===== src/rtl/circle_tracer.sv =====
// Runs a lit segment (plus optional tail) around the outer ring of a row of
// 7-segment digits, clockwise, counter-clockwise or ping-pong, with a prescaled step rate.
module circle_tracer #(
  parameter int NUM_DISPLAYS = 6,
  parameter int TRAIL_LEN    = 1,
  parameter int DIV_W        = 24,
  parameter int PATH_LEN     = 2 * NUM_DISPLAYS + 4,
  parameter int POS_W        = $clog2(PATH_LEN)
) (
  input  logic                      clk_i,
  input  logic                      rst_i,
  input  logic                      en_i,
  input  logic [1:0]                mode_i,
  input  logic [DIV_W-1:0]          step_div_i,
  output logic [7*NUM_DISPLAYS-1:0] seg_o,
  output logic [POS_W-1:0]          head_pos_o,
  output logic                      dir_o,
  output logic                      wrap_o
);

  localparam int SEG_W  = 7 * NUM_DISPLAYS;
  localparam int HIST_D = (TRAIL_LEN > 1) ? TRAIL_LEN - 1 : 1;
  localparam logic [POS_W-1:0] LAST_POS = POS_W'(PATH_LEN - 1);
  localparam logic [POS_W-1:0] ZERO_POS = {POS_W{1'b0}};
  localparam logic [POS_W-1:0] ONE_POS  = {{(POS_W-1){1'b0}}, 1'b1};

  // Ring position to one-hot segment vector: top row, right side, bottom row reversed, left side.
  function automatic logic [SEG_W-1:0] pos_mask(input logic [POS_W-1:0] pos);
    int p;
    int bit_idx;
    logic [SEG_W-1:0] one;
    p   = int'(pos);
    one = {{(SEG_W-1){1'b0}}, 1'b1};
    if (p < NUM_DISPLAYS) begin
      bit_idx = 7 * p;
    end else if (p == NUM_DISPLAYS) begin
      bit_idx = 7 * (NUM_DISPLAYS - 1) + 1;
    end else if (p == NUM_DISPLAYS + 1) begin
      bit_idx = 7 * (NUM_DISPLAYS - 1) + 2;
    end else if (p <= 2 * NUM_DISPLAYS + 1) begin
      bit_idx = 7 * (2 * NUM_DISPLAYS + 1 - p) + 3;
    end else if (p == 2 * NUM_DISPLAYS + 2) begin
      bit_idx = 4;
    end else if (p == 2 * NUM_DISPLAYS + 3) begin
      bit_idx = 5;
    end else begin
      bit_idx = -1;
    end
    if (bit_idx >= 0) begin
      pos_mask = one << bit_idx;
    end else begin
      pos_mask = {SEG_W{1'b0}};
    end
  endfunction

  logic [DIV_W-1:0]             cnt_r;
  logic [POS_W-1:0]             head_r;
  logic                         dir_r;
  logic                         wrap_r;
  logic [SEG_W-1:0]             seg_r;
  logic [HIST_D-1:0][POS_W-1:0] hist_r;

  logic                         active_s;
  logic                         tick_s;
  logic [POS_W-1:0]             head_nxt_s;
  logic                         dir_nxt_s;
  logic                         wrap_nxt_s;
  logic [HIST_D-1:0][POS_W-1:0] hist_nxt_s;
  logic [SEG_W-1:0]             acc_s [HIST_D+1];
  logic [SEG_W-1:0]             seg_nxt_s;

  // A lowered step_div_i below the running count must still fire, hence >=.
  assign active_s = en_i && (mode_i != 2'b11);
  assign tick_s   = active_s && (cnt_r >= step_div_i);

  // Next head position, direction and wrap flag for the current mode.
  always_comb begin
    head_nxt_s = head_r;
    dir_nxt_s  = dir_r;
    wrap_nxt_s = 1'b0;
    case (mode_i)
      2'b00: begin
        dir_nxt_s = 1'b0;
        if (head_r == LAST_POS) begin
          head_nxt_s = ZERO_POS;
          wrap_nxt_s = 1'b1;
        end else begin
          head_nxt_s = head_r + ONE_POS;
        end
      end
      2'b01: begin
        dir_nxt_s = 1'b1;
        if (head_r == ZERO_POS) begin
          head_nxt_s = LAST_POS;
          wrap_nxt_s = 1'b1;
        end else begin
          head_nxt_s = head_r - ONE_POS;
        end
      end
      2'b10: begin
        if (!dir_r && (head_r == LAST_POS)) begin
          dir_nxt_s  = 1'b1;
          head_nxt_s = LAST_POS - ONE_POS;
          wrap_nxt_s = 1'b1;
        end else if (dir_r && (head_r == ZERO_POS)) begin
          dir_nxt_s  = 1'b0;
          head_nxt_s = ONE_POS;
          wrap_nxt_s = 1'b1;
        end else if (dir_r) begin
          head_nxt_s = head_r - ONE_POS;
        end else begin
          head_nxt_s = head_r + ONE_POS;
        end
      end
      default: begin
        head_nxt_s = head_r;
        dir_nxt_s  = dir_r;
        wrap_nxt_s = 1'b0;
      end
    endcase
  end

  assign hist_nxt_s[0] = head_r;
  assign acc_s[0]      = pos_mask(head_nxt_s);
  for (genvar i = 1; i < HIST_D; i++) begin : g_hist
    assign hist_nxt_s[i] = hist_r[i-1];
  end
  // Entries beyond the trail length exist only to keep the array non-empty.
  for (genvar i = 0; i < HIST_D; i++) begin : g_trail
    assign acc_s[i+1] = acc_s[i] | ((i < TRAIL_LEN - 1) ? pos_mask(hist_nxt_s[i]) : {SEG_W{1'b0}});
  end
  assign seg_nxt_s = acc_s[HIST_D];

  // Prescaler, head state, trail history and registered outputs.
  always_ff @(posedge clk_i) begin
    if (rst_i) begin
      cnt_r  <= {DIV_W{1'b0}};
      head_r <= ZERO_POS;
      dir_r  <= 1'b0;
      wrap_r <= 1'b0;
      hist_r <= '0;
      seg_r  <= {{(SEG_W-1){1'b0}}, 1'b1};
    end else if (tick_s) begin
      cnt_r  <= {DIV_W{1'b0}};
      head_r <= head_nxt_s;
      dir_r  <= dir_nxt_s;
      wrap_r <= wrap_nxt_s;
      hist_r <= hist_nxt_s;
      seg_r  <= seg_nxt_s;
    end else if (active_s) begin
      cnt_r  <= cnt_r + {{(DIV_W-1){1'b0}}, 1'b1};
      wrap_r <= 1'b0;
    end else begin
      wrap_r <= 1'b0;
    end
  end

  assign seg_o      = seg_r;
  assign head_pos_o = head_r;
  assign dir_o      = dir_r;
  assign wrap_o     = wrap_r;

endmodule


===== config.mk =====
export PLATFORM = ihp-sg13g2
export DESIGN_NAME = circle_tracer
export DESIGN_NICKNAME = d
export VERILOG_FILES = /design/src/rtl/circle_tracer.sv
export SDC_FILE = /design/constraint.sdc
export NUM_CORES = 1
export LEC_CHECK = 0
export BUFFER_PORTS_ARGS = -buffer_cell sg13g2_buf_2
export CELL_PAD_IN_SITES_DETAIL_PLACEMENT = 0
export CELL_PAD_IN_SITES_GLOBAL_PLACEMENT = 1
export CORE_MARGIN = 30
export CORE_UTILIZATION = 35
export CTS_CLUSTER_DIAMETER = 80
export CTS_CLUSTER_SIZE = 6
export DETAILED_ROUTE_END_ITERATION = 6
export GPL_ROUTABILITY_DRIVEN = 1
export HOLD_SLACK_MARGIN = 0.08
export PLACE_DENSITY = 0.79
export SLEW_MARGIN = 40
export SYNTH_ARGS = -nofsm -noshare
export SYNTH_HDL_FRONTEND = slang
export SYNTH_SLANG_ARGS = --single-unit
export TNS_END_PERCENT = 5

===== constraint.sdc =====
create_clock -name clk_i -period 2.18 [get_ports clk_i]
set_clock_uncertainty 0.15 [all_clocks]
set_input_delay 0.436 -clock clk_i [delete_from_list [all_inputs] [get_ports clk_i]]
set_output_delay 0.436 -clock clk_i [all_outputs]
set_load 0.01 [all_outputs]

==> run summary, run 1 <==
The critical setup path kind is input pin to register. The number of distinct standard cells referenced by the synthesized netlist came out at 36. The highest net fanout along the worst path is 7. The critical path arrival came out at roughly 1.8 ns. The final weighted congestion in routability-driven placement came out at 0.5060.

The top-area cell type share of the netlist area came out at 0.4016. The count of clock tree sinks is 46. Using the TritonRoute via totals, the vias-per-cell ratio works out to 5.288. The overall routed net length is around 12,000 um. The finished layout holds approximately 510 standard cells, fillers aside. The iteration-0 DRC count of the detailed router came out at roughly 110.

The number of nets in the layout is 542. The antenna diode count came out at 0. The number of max-fanout violations in the final report is 0. The mean instance size in the synthesized netlist came out at approximately 14 um2.

The switching part of the total is 0.1602. The buffer type at the clock tree root is buf_4. The core footprint came out at about 16,000 um2. Counting tap cells, the placed design contains a total of 502 instances. The via count of the first global-routing pass came out at 2,839. The maximum frequency from static timing analysis came out at 548.3 MHz. The total routing resource utilization after global routing is 0.04565. The internal power of the cells came out at 1.334 mW. Setup repair after global routing left no endpoint under its margin.

The register share of total power is 0.719. The worst setup path is captured at a register. In this run, CTS created clock tree buffers numbering 9. In this design, the largest share of critical-path delay is due to compound AO/OA/AOI/OAI gates. The peak per-stage delay on the critical path came out at between 0.15 and 0.2 ns. The number of resized instances in the post-cts repair step came out at 0. The number of buffers inserted to repair setup after CTS came out at 0.

The maximum number of pins on one net before global-route repair is 9. In the layout the commonest cells are buf_2, dfrbpq_1, tiehi. The antenna violation net count after detailed routing came out at 0. The horizontal die dimension is approximately 190 um.

The number of detailed-routing iterations run before antenna repair is 4. The run finished with clean final reports. On the critical path, the stage with the largest delay is an instance of mux2_1.

The clock tree from TritonCTS is done. The critical path startpoint category is an input pin. The worst-skew pair later-pin latency is 0.23 ns. Summed over all cells, the static leakage comes to 585.9 nW. The largest voltage drop on the vdd net came out at 2.907 mV. Across the placement rows, the number of tap cells is 0. The routed layout has 2,713 vias.

The die span in y is ~190 um. The initial antenna violation count came out at 0. The count of pins on the block boundary is between 70 and 80. Of the total power, the clock network draws 0.213. The clock passes through at most 2 buffers. The H-tree was split into 3 levels. The total length of routed Metal3 wires is between 4000 and 5000 um.

For this run, the number of Yosys warnings is 1. The transition at the pin with the smallest max-transition slack came out at between 0.2 and 0.25 ns. The initialized floorplan defines 33 standard-cell rows. Of the total power, combinational logic draws 0.068. The area growth from synthesis to layout is 17.72%. The die outline area is approximately 35,000 um2.

The Metal2 routed wirelength after detailed routing came out at 6814 um. The cell with the most instances on the worst path is o21ai_1. The most instantiated flip-flop cell in the synthesis netlist is dfrbpq_1. After synthesis the netlist holds a flip-flop and latch count of 46. The leftover overflow at the end of global routing came out at 0. The net switching component of the power is approximately 250 uW. The number of remaining DRC errors came out at 0. The shortest clock period the worst path allows after layout came out at roughly 1.8 ns.

The first global-routing pass estimated roughly 18,000 um of wire. The routed wire length on Metal4 is around 150 um. The post-route fraction of the period consumed by the critical path is 0.8366. The path class of the tightest hold or removal check is register to register.

The number of instances in the synthesized netlist came out at 398. The hold-fix buffer count after cts is 0. The power density over cell area came out at 240.5 nW/um2.

In this run the tool buffered the top-level ports with 50 buffer cells. The worst pin sits at a relative slew slack of 0.9145. The synthesized area came out at between 5000 and 6000 um2.

The routed length per placed instance is 23.13 um. The half-perimeter wire length of the detailed placement result came out at between 10,000 and 15,000 um. The total negative slack for setup checks is 0 ns. The critical path required time is 2.14 ns. Of the cells placed in the final design, the portion with a size suffix greater than 1 is 0.1384. The number of failing setup endpoints in the final timing report came out at 0. The number of pins exceeding their max-slew limit in the final report came to 0. The final hold violation count came to 0. The library cell used most frequently in the layout, excluding fill and tap cells, is buf_2. The clock input transition at the sequential cells of the worst setup and hold paths came out at ~0.040 ns. Together, buffers and inverters on the worst path number 3. The sequential-to-total area share from yosys stat is 0.4016. The largest area contributor in the netlist is dfrbpq_1. The critical path goes through buf_2 > nor2b_1 > o21ai_1 > a221oi_1 > nand3b_1 > nand3_1 > o21ai_1 > buf_4 > buf_1 > mux2_1. The total of max-cap violations is 0.

The initial cell density of the core is 0.3564. Yosys attributes the largest share of cell area to dfrbpq_1, xnor2_1, o21ai_1.
## Yosys cell counts (7+ instances only)
cell type  number
nand2_1        37
nand3_1        11
or3_1          10
o21ai_1        33
a21oi_1        12
xnor2_1        21
a221oi_1        7
nor2b_1        21
nor3_1          7
inv_1          18
xor2_1         13
nor2_1         41
nand2b_1       27
buf_1          30
and2_1         10
dfrbpq_1       46
## cells by family (layout without fill, tap and decap cells)
| logic type | Yosys count | in the layout | share of synthesized area |
|---|---|---|---|
| buffers and inverters | 56 | 101 | 0.07113 |
| multiplexers | 6 | 6 | 0.01940 |
| flip-flops | 46 | 46 | 0.4016 |
| other | 2 | 72 | 0.002587 |
| AND/OR/NAND/NOR | 192 | 192 | 0.3052 |
| AO/OA/AOI/OAI | 62 | 62 | 0.1122 |
| XOR/XNOR | 34 | 34 | 0.08794 |
## area by class of cell
type / instances / area [um2]
fillers: 1031 / 9141
multi-input cells: 294 / 2945
flip-flops and latches: 46 / 2253
repair buffers: 72 / 645.9
tie cells: 72 / 522.5
clock buffers: 9 / 130.6
inverters: 18 / 97.98
clock inverters: 2 / 10.89
## stage by stage
step             util  power, mW  hold slack (ns)  area (um2)  worst slack, ns
2_1_floorplan       -      1.233           0.1473        6120           0.4090
3_3_place_gp   0.4105      1.259           0.1352        6465           0.1581
3_5_place_dp   0.4105      1.260           0.1379        6465           0.1149
4_1_cts        0.4195      1.597           0.1505        6606           0.3526
5_1_grt        0.4195      1.641           0.1722        6606           0.2279
6_report       0.4195      1.589           0.1443        6606           0.3563
## path summary, 6_finish.rpt
path / startpoint / to / slack (ns) / depth (start not counted)
setup reg to reg: cnt_r[14]$_SDFFE_PP0P_ / seg_o[4]$_SDFFE_PP0P_ / 0.38 / 10
setup / recovery: step_div_i[17] / seg_o[31]$_SDFFE_PP0P_ / 0.36 / 10
hold / removal: seg_o[10]$_SDFFE_PP0P_ / seg_o[10]$_SDFFE_PP0P_ / 0.14 / 2
hold reg to reg: seg_o[10]$_SDFFE_PP0P_ / seg_o[10]$_SDFFE_PP0P_ / 0.14 / 2
## metal layers
metal | vias to the layer above | GRT usage | part of all wire
Metal5 | - | 0 | 0
Metal4 | 0 | 0 | 0.013
Metal2 | 1178 | 0.1182 | 0.57
Metal1 | 1501 | - | -
Metal3 | 34 | 0.06984 | 0.41
## state kept, by name (all words and copies together) (netlist names)
name        cells
wrap_o          1
seg_o          16
dir_o           1
cnt_r          24
head_pos_o      4
## power by group through the flow
stage | Sequential, mW | Combinational, mW | Clock (mW)
after floorplan | 1.16 | 0.0762 | 0
after global placement | 1.16 | 0.102 | 0
after detailed placement | 1.16 | 0.103 | 0
after CTS | 1.14 | 0.103 | 0.353
after global routing | 1.14 | 0.123 | 0.377
final | 1.14 | 0.109 | 0.338
## tightest hold or removal path, stage by stage (launching register included)
cell and delay [ns]:
dfrbpq_1 0.18, nand2_1 0.04, o21ai_1 0.05
Power figures use the tool's default switching activity.
==> run 2, diff against run 1 <==
==> constraint.sdc (replaced) <==
create_clock -name clk_i -period 1.9 [get_ports clk_i]
set_clock_uncertainty 0.15 [all_clocks]
set_input_delay 0.38 -clock clk_i [delete_from_list [all_inputs] [get_ports clk_i]]
set_output_delay 0.38 -clock clk_i [all_outputs]
set_load 0.01 [all_outputs]
==> run summary, run 2 (synthesis results as in run 1) <==
The number of remaining DRC errors is 0 (unchanged). Setup repair after global routing left no endpoint under its margin. The final hold violation count came out at 0 (unchanged). The number of max-fanout violations in the final report is 0 (unchanged). Clock tree synthesis selected as its root buffer the cell buf_4. The critical path required time is 1.85 ns (-0.29 ns). The combinational group share of total power came out at 0.071 (+0.003). Leaving out fill and tap cells, the most frequent cell in the layout is buf_2.

In this run the critical register-to-register path is launched from cnt_r[2]$_SDFFE_PP0P_. The shortest clock period the worst path allows after layout is 1.727 ns. By startpoint and endpoint, the worst setup path is classified as register to register. The horizontal die dimension is 186.6 um (unchanged). The half-perimeter wire length of the detailed placement result is 10,140 um (+1.4%). The relative area change from synthesis to final layout came out at 19.95%. Traced cell by cell, the critical path runs through or2_1 > a221oi_1 > a221oi_1 > or4_1 > a21oi_2 > o21ai_1 > buf_4 > buf_2 > or3_1 > o21ai_1. TritonCTS built the clock tree.

The number of resized instances in the post-cts repair step came to 0 (unchanged). The number of detailed-routing iterations run before antenna repair was 4 (unchanged). The sequential cell area came to 2253 um2 (unchanged). The core footprint is 15,750 um2 (unchanged).

The routed length per placed instance is 23.06 um (-0.32%). The worst setup slack before clock tree synthesis was -0.06188 ns (-0.1768 ns). The total via count in the routed design came out at 2,748 (+1.3%). The clock input transition at the sequential cells of the worst setup and hold paths was 0.05 ns (about the same). The headroom to the max-slew limit is 0.9082 (-0.006292). The hold-fix buffer count after cts came out at 0 (unchanged).

The antenna diode count is 0 (unchanged). The ratio of cells with drive above 1 in the final layout is 0.1530 (+0.01456). The count of clock tree sinks is 46 (unchanged). The via count of the first global-routing pass is 2,845 (+0.21%). The die outline area came out at 34,830 um2 (unchanged). The post-route fraction of the period consumed by the critical path came out at 0.9090. The worst hold path begins at seg_o[10]$_SDFFE_PP0P_. The standard cell with the maximum stage delay on the critical path is or4_1. The footprint of the multi-input gates is 2945 um2 (unchanged).

The highest net fanout along the worst path came to 6 (-1). The proportion of power drawn by the clock network came out at 0.214 (about the same). The total routing resource utilization after global routing came out at 0.04682 (+0.001167). The worst reg-to-reg setup slack came out at 0.17 ns (-0.21 ns). The largest voltage drop on the vdd net is 4.930 mV (+70%). The hold path endpoint is seg_o[10]$_SDFFE_PP0P_.

The cell leakage power is 582.1 nW (-0.65%). The maximum number of pins on one net before global-route repair is 9 (unchanged). The register share of total power is 0.715 (-0.004). The kind of end point of the critical path is a register.

The flip-flop count of the largest register after layout is 24 (unchanged). The antenna violation net count after detailed routing came to 0 (unchanged). The top cell types in the final layout, fill and taps aside, are buf_2, dfrbpq_1, tiehi. The capturing point of the worst reg2reg path is seg_o[5]$_SDFFE_PP0P_.

The number of buffers created by CTS is 9 (unchanged). The overall routed net length was 12,060 um (+1.6%). The initial cell density of the core came out at 0.3564 (unchanged). The power density over cell area came to 272.1 nW/um2 (+13%). The transition at the pin with the smallest max-transition slack is 0.2302 ns (+0.01578 ns). The layout filler cell count is 1,017 (-1.4%). The number of failing setup endpoints in the final timing report came out at 0 (unchanged). The worst reg2reg path depth came to 10 (unchanged). The number of input and output port buffers inserted was 50 (unchanged). The critical path arrival is 1.68 ns (-0.10 ns).

The standard-cell row count is 33 (unchanged). The number of pins exceeding their max-slew limit in the final report came out at 0 (unchanged). The switching part of the total came out at 0.1622 (+0.001906). The total of max-cap violations came to 0 (unchanged). The per-cell via count in the routed design came out at 5.254 (-0.65%). The number of well taps is 0 (unchanged). The total negative slack for setup checks is 0 ns (unchanged). The count of pins on the block boundary came to 77 (unchanged). The initial antenna violation count came out at 0 (unchanged). The kind of path behind the tightest hold check is register to register.

The least setup slack across all paths after layout came out at 0.1730 ns (-0.1833 ns). The run finished with clean final reports. cnt_r holds more flip-flops than any other register. The iteration-0 DRC count of the detailed router was 75 (-32%). The worst setup path is launched from a register.

The peak per-stage delay on the critical path is 0.25 ns (+0.07 ns). The cell depth of the worst min-delay path is 2 (unchanged). The maximum frequency from static timing analysis came out at 579.0 MHz. The worst-skew pair later-pin latency came to 0.23 ns (about the same). The number of H-tree levels came out at 3 (unchanged). The number of nets in the layout came out at 552 (+1.8%).

The die span in y is 186.6 um (unchanged). The number of buffers inserted to repair setup after CTS came out at 0 (unchanged). The net switching component of the power is 297.0 uW (+17%). The leftover overflow at the end of global routing came out at 0 (unchanged). The maximum root-to-sink buffer count came out at 2 (unchanged). The final weighted congestion in routability-driven placement is 0.5112 (+1.0%). The internal power of the cells is 1.534 mW (+15%). The first-pass GRT wire length came to 18,420 um (+1.7%).
run 2: area by class of cell:
class,count,area share
timing repair buffer,82,0.1146
clock inverter,2,0.001617
inverter,18,0.01456
sequential,46,0.3348
clock buffer,9,0.01941
tie,72,0.07763
multi-input combinational,294,0.4375
run 2: worst max path at each step:
stage | start | slack (ns) | end | cells past startpoint
finish | cnt_r[2]$_SDFFE_PP0P_ | 0.17 | seg_o[5]$_SDFFE_PP0P_ | 10
global route | cnt_r[20]$_SDFFE_PP0P_ | 0.01 | seg_o[24]$_SDFFE_PP0P_ | 11
detailed placement | step_div_i[20] | -0.06 | seg_o[5]$_SDFFE_PP0P_ | 12
global placement | step_div_i[20] | -0.07 | seg_o[3]$_SDFFE_PP0P_ | 12
CTS | cnt_r[2]$_SDFFE_PP0P_ | 0.14 | seg_o[5]$_SDFFE_PP0P_ | 10
floorplan | step_div_i[2] | 0.18 | seg_o[21]$_SDFFE_PP0P_ | 10
run 2: power by group through the flow:
stage          Clock, mW  Combinational, mW  Sequential (mW)
2_1_floorplan          0             0.0874             1.33
3_3_place_gp           0              0.121             1.33
3_5_place_dp           0              0.122             1.33
4_1_cts            0.409              0.123             1.31
5_1_grt            0.446              0.146             1.31
6_report           0.392              0.130             1.31
run 2: metal layers:
metal	routed length, um	part of all wire	up-vias	GRT usage
Metal5	0	0	-	0
Metal4	102	0.0085	0	0
Metal3	5121	0.42	24	0.07195
Metal2	6836	0.57	1210	0.1207
Metal1	-	-	1514	-
run 2: critical path, delay by kind of cell (launching register included):
kind	cells	cell delay, ns
simple gates	3	0.54
buf+inv	2	0.20
flops	1	0.22
compound gates	5	0.49
run 2: per-stage QoR:
step	area (um2)	std cells	total power [mW]	util	hold WS (ns)
after floorplan	6120	468	1.414	-	0.1473
after global placement	6590	512	1.449	0.4185	0.1369
after detailed placement	6590	512	1.450	0.4185	0.1422
after CTS	6731	523	1.841	0.4275	0.1542
after global routing	6731	523	1.900	0.4275	0.1709
final	6731	523	1.832	0.4275	0.1479
==> run 3, diff against run 2 <==
--- a/config.mk
+++ b/config.mk
@@ -5,7 +5,7 @@
 export SDC_FILE = /design/constraint.sdc
 export NUM_CORES = 1
 export LEC_CHECK = 0
-export BUFFER_PORTS_ARGS = -buffer_cell sg13g2_buf_2
+export BUFFER_PORTS_ARGS = -buffer_cell sg13g2_buf_4
 export CELL_PAD_IN_SITES_DETAIL_PLACEMENT = 0
 export CELL_PAD_IN_SITES_GLOBAL_PLACEMENT = 1
 export CORE_MARGIN = 30
@@ -15,7 +15,8 @@
 export DETAILED_ROUTE_END_ITERATION = 6
 export GPL_ROUTABILITY_DRIVEN = 1
 export HOLD_SLACK_MARGIN = 0.08
-export PLACE_DENSITY = 0.79
+export PLACE_DENSITY = 0.82
+export SKIP_LAST_GASP = 1
 export SLEW_MARGIN = 40
 export SYNTH_ARGS = -nofsm -noshare
 export SYNTH_HDL_FRONTEND = slang
==> constraint.sdc (replaced) <==
create_clock -name clk_i -period 1.4 [get_ports clk_i]
set_clock_uncertainty 0.15 [all_clocks]
set_input_delay 0.28 -clock clk_i [delete_from_list [all_inputs] [get_ports clk_i]]
set_output_delay 0.28 -clock clk_i [all_outputs]
set_load 0.01 [all_outputs]
==> run summary, run 3 (synthesis results as in run 1) <==
The initial antenna violation count came to 0 (unchanged). The maximum frequency from static timing analysis came out at 588.8 MHz (+1.7%). The ratio of cells with drive above 1 in the final layout is 0.1790 (+0.02602). The overall routed net length came to 12,740 um (+5.7%).

The antenna violation net count after detailed routing is 0 (unchanged). The half-perimeter wire length of the detailed placement result came out at 10,730 um (+5.7%). The number of pins exceeding their max-slew limit in the final report is 0 (unchanged). The initial cell density of the core came out at 0.3564 (unchanged). The critical path required time is 1.36 ns (-0.49 ns). The final reports fail on negative setup slack. The register name with the most flops is cnt_r.

The transition at the pin with the smallest max-transition slack was 0.2276 ns (-0.002566 ns). The total length of routed Metal3 wires is 5351 um (+4.5%). Setup repair after global routing could not meet its margin everywhere. Leaving out fill and tap cells, the most frequent cells in the layout are buf_1, buf_4, tiehi. The worst setup slack before clock tree synthesis is -0.4137 ns (-0.3519 ns). The largest voltage drop on the vdd net was 4.422 mV (-10%). The number of buffers created by CTS is 9 (unchanged).

The routed length per placed instance is 20.92 um (-9.3%). The number of H-tree levels is 3 (unchanged). The Metal2 routed wirelength after detailed routing is 7189 um (+5.2%). The die outline area is 34,830 um2 (unchanged). The hold path endpoint is seg_o[14]$_SDFFE_PP0P_. TritonCTS built the clock tree. The worst register-to-register path ends at seg_o[28]$_SDFFE_PP0P_. The first-pass GRT wire length is 19,590 um (+6.4%). The worst register-to-register path begins at cnt_r[2]$_SDFFE_PP0P_. The total of max-cap violations came out at 0 (unchanged).

The leftover overflow at the end of global routing came out at 0 (unchanged). The kind of end point of the critical path is a register. The flip-flop count of the largest register after layout came out at 24 (unchanged).

The iteration-0 DRC count of the detailed router was 112 (+49%). The core footprint came out at 15,750 um2 (unchanged). The clock input transition at the sequential cells of the worst setup and hold paths came to 0.04 ns (about the same). The post-route fraction of the period consumed by the critical path came out at 1.213 (+0.3042). The flow ran to the end, but the final reports show violations. The cell leakage power came out at 534.7 nW (-8.1%).

The number of nets in the layout is 638 (+16%). The path class of the tightest hold or removal check is register to register. The number of failing setup endpoints in the final timing report came out at 46 (+46). The number of detailed-routing iterations run before antenna repair is 4 (unchanged). The per-cell via count in the routed design came to 4.997 (-4.9%). The final hold violation count came out at 0 (unchanged). The count of clock tree sinks is 46 (unchanged). The hold-fix buffer count after cts came to 0 (unchanged). The sequential cell area came out at 2259 um2 (+0.24%).

The worst-skew pair later-pin latency is 0.23 ns (about the same). The total routing resource utilization after global routing came to 0.04898 (+0.002163). The worst setup path is of the register to register kind. The total via count in the routed design was 3,043 (+11%).

The number of input and output port buffers inserted came out at 50 (unchanged). The routed wire length on Metal4 is 202 um (+98%). The maximum root-to-sink buffer count came to 2 (unchanged). The layout filler cell count is 954 (-6.2%). The shortest clock period the worst path allows after layout is 1.698 ns (-0.02860 ns). The standard-cell row count came out at 33 (unchanged).

The maximum number of pins on one net before global-route repair came out at 9 (unchanged). The filler-free cell count of the finished design came out at 609 (+16%). The via count of the first global-routing pass came out at 3,204 (+13%). The number of max-fanout violations in the final report came out at 0 (unchanged). The area of placed instances is 7455 um2 (+13%). The number of instances in the placed design came to 594 (+16%). The worst reg2reg path depth is 10 (unchanged). The worst reg-to-reg setup slack is -0.30 ns (-0.47 ns). The final instance area came to 7758 um2 (+15%).

The number of well taps is 0 (unchanged). The die span in y is 186.6 um (unchanged). The worst setup path is launched from a register. The final weighted congestion in routability-driven placement is 0.5110 (about the same). The footprint of the multi-input gates came to 3006 um2 (+2.1%). The total negative slack for setup checks is -12.03 ns (-12.03 ns).

The relative area change from synthesis to final layout is 38.25%. The power density over cell area is 328.2 nW/um2 (+21%). The number of remaining DRC errors is 0 (unchanged).

The headroom to the max-slew limit is 0.9092 (+0.001023). The highest net fanout along the worst path came out at 7 (+1). The count of pins on the block boundary was 77 (unchanged). The antenna diode count came to 0 (unchanged). The horizontal die dimension came to 186.6 um (unchanged). The least setup slack across all paths after layout came to -0.2984 ns (-0.4714 ns). The critical path arrival was 1.66 ns (-0.02 ns). The worst hold path startpoint is seg_o[14]$_SDFFE_PP0P_. The cell depth of the worst min-delay path was 2 (unchanged). Leaving out fill and tap cells, the most frequent cell in the layout is buf_1. In this run the clock root is driven by a buf_4.
-- run 3: cell count changes in the layout (fill, tap and decap cells not counted), sizes merged --
cell,change
buf,+86
-- run 3: cell type report --
class / instances / share of cell area
flip-flops and latches: 46 / 0.2912
tie cells: 72 / 0.06735
inverters: 18 / 0.01263
clock inverters: 2 / 0.001403
multi-input cells: 294 / 0.3875
repair buffers: 168 / 0.2231
clock buffers: 9 / 0.01684
-- run 3: routing by layer --
layer / up-vias / part of all wire / GRT usage
Metal1: 1689 / - / -
Metal2: 1313 / 0.56 / 0.1231
Metal3: 41 / 0.42 / 0.07700
Metal4: 0 / 0.016 / 0.001036
Metal5: - / 0 / 0
-- run 3: per-stage QoR --
stage                 util  power (mW)  hold WS, ns
floorplan                -       1.919       0.1473
global placement    0.4734       2.003       0.1409
detailed placement  0.4734       2.008       0.1422
CTS                 0.4840       2.550       0.1495
global route        0.4927       2.642       0.1435
finish              0.4927       2.547       0.1503
-- run 3: report_power, final --
group | total (mW) | switching [mW] | internal (mW)
logic | 0.229 | 0.121 | 0.107
clock network | 0.541 | 0.300 | 0.241
registers | 1.78 | 0.00291 | 1.77
-- run 3: worst max-delay path: stages, from the launching register on --
cell and delay [ns]:
dfrbpq_2 0.20, or2_1 0.11, a221oi_1 0.15, a221oi_1 0.13
or4_1 0.26, a21oi_2 0.08, buf_1 0.08, o21ai_1 0.11
nor2_2 0.14, buf_8 0.11, o21ai_1 0.06
-- run 3: repair_timing --
item                       4_1_cts  5_1_grt
pin swaps                        5       10
setup buffers                    1        4
setup endpoints to repair       46       46
resized for setup                4       25
-- run 3: worst max path at each step --
stage	startpoint	endpoint	slack, ns	cells after the start
finish	cnt_r[2]$_SDFFE_PP0P_	seg_o[28]$_SDFFE_PP0P_	-0.30	10
global route	cnt_r[2]$_SDFFE_PP0P_	seg_o[21]$_SDFFE_PP0P_	-0.41	10
CTS	cnt_r[1]$_SDFFE_PP0P_	head_pos_o[1]$_SDFFE_PP0P_	-0.27	11
detailed placement	step_div_i[2]	seg_o[10]$_SDFFE_PP0P_	-0.41	11
global placement	step_div_i[3]	head_pos_o[1]$_SDFFE_PP0P_	-0.40	11
floorplan	step_div_i[2]	seg_o[21]$_SDFFE_PP0P_	-0.16	10
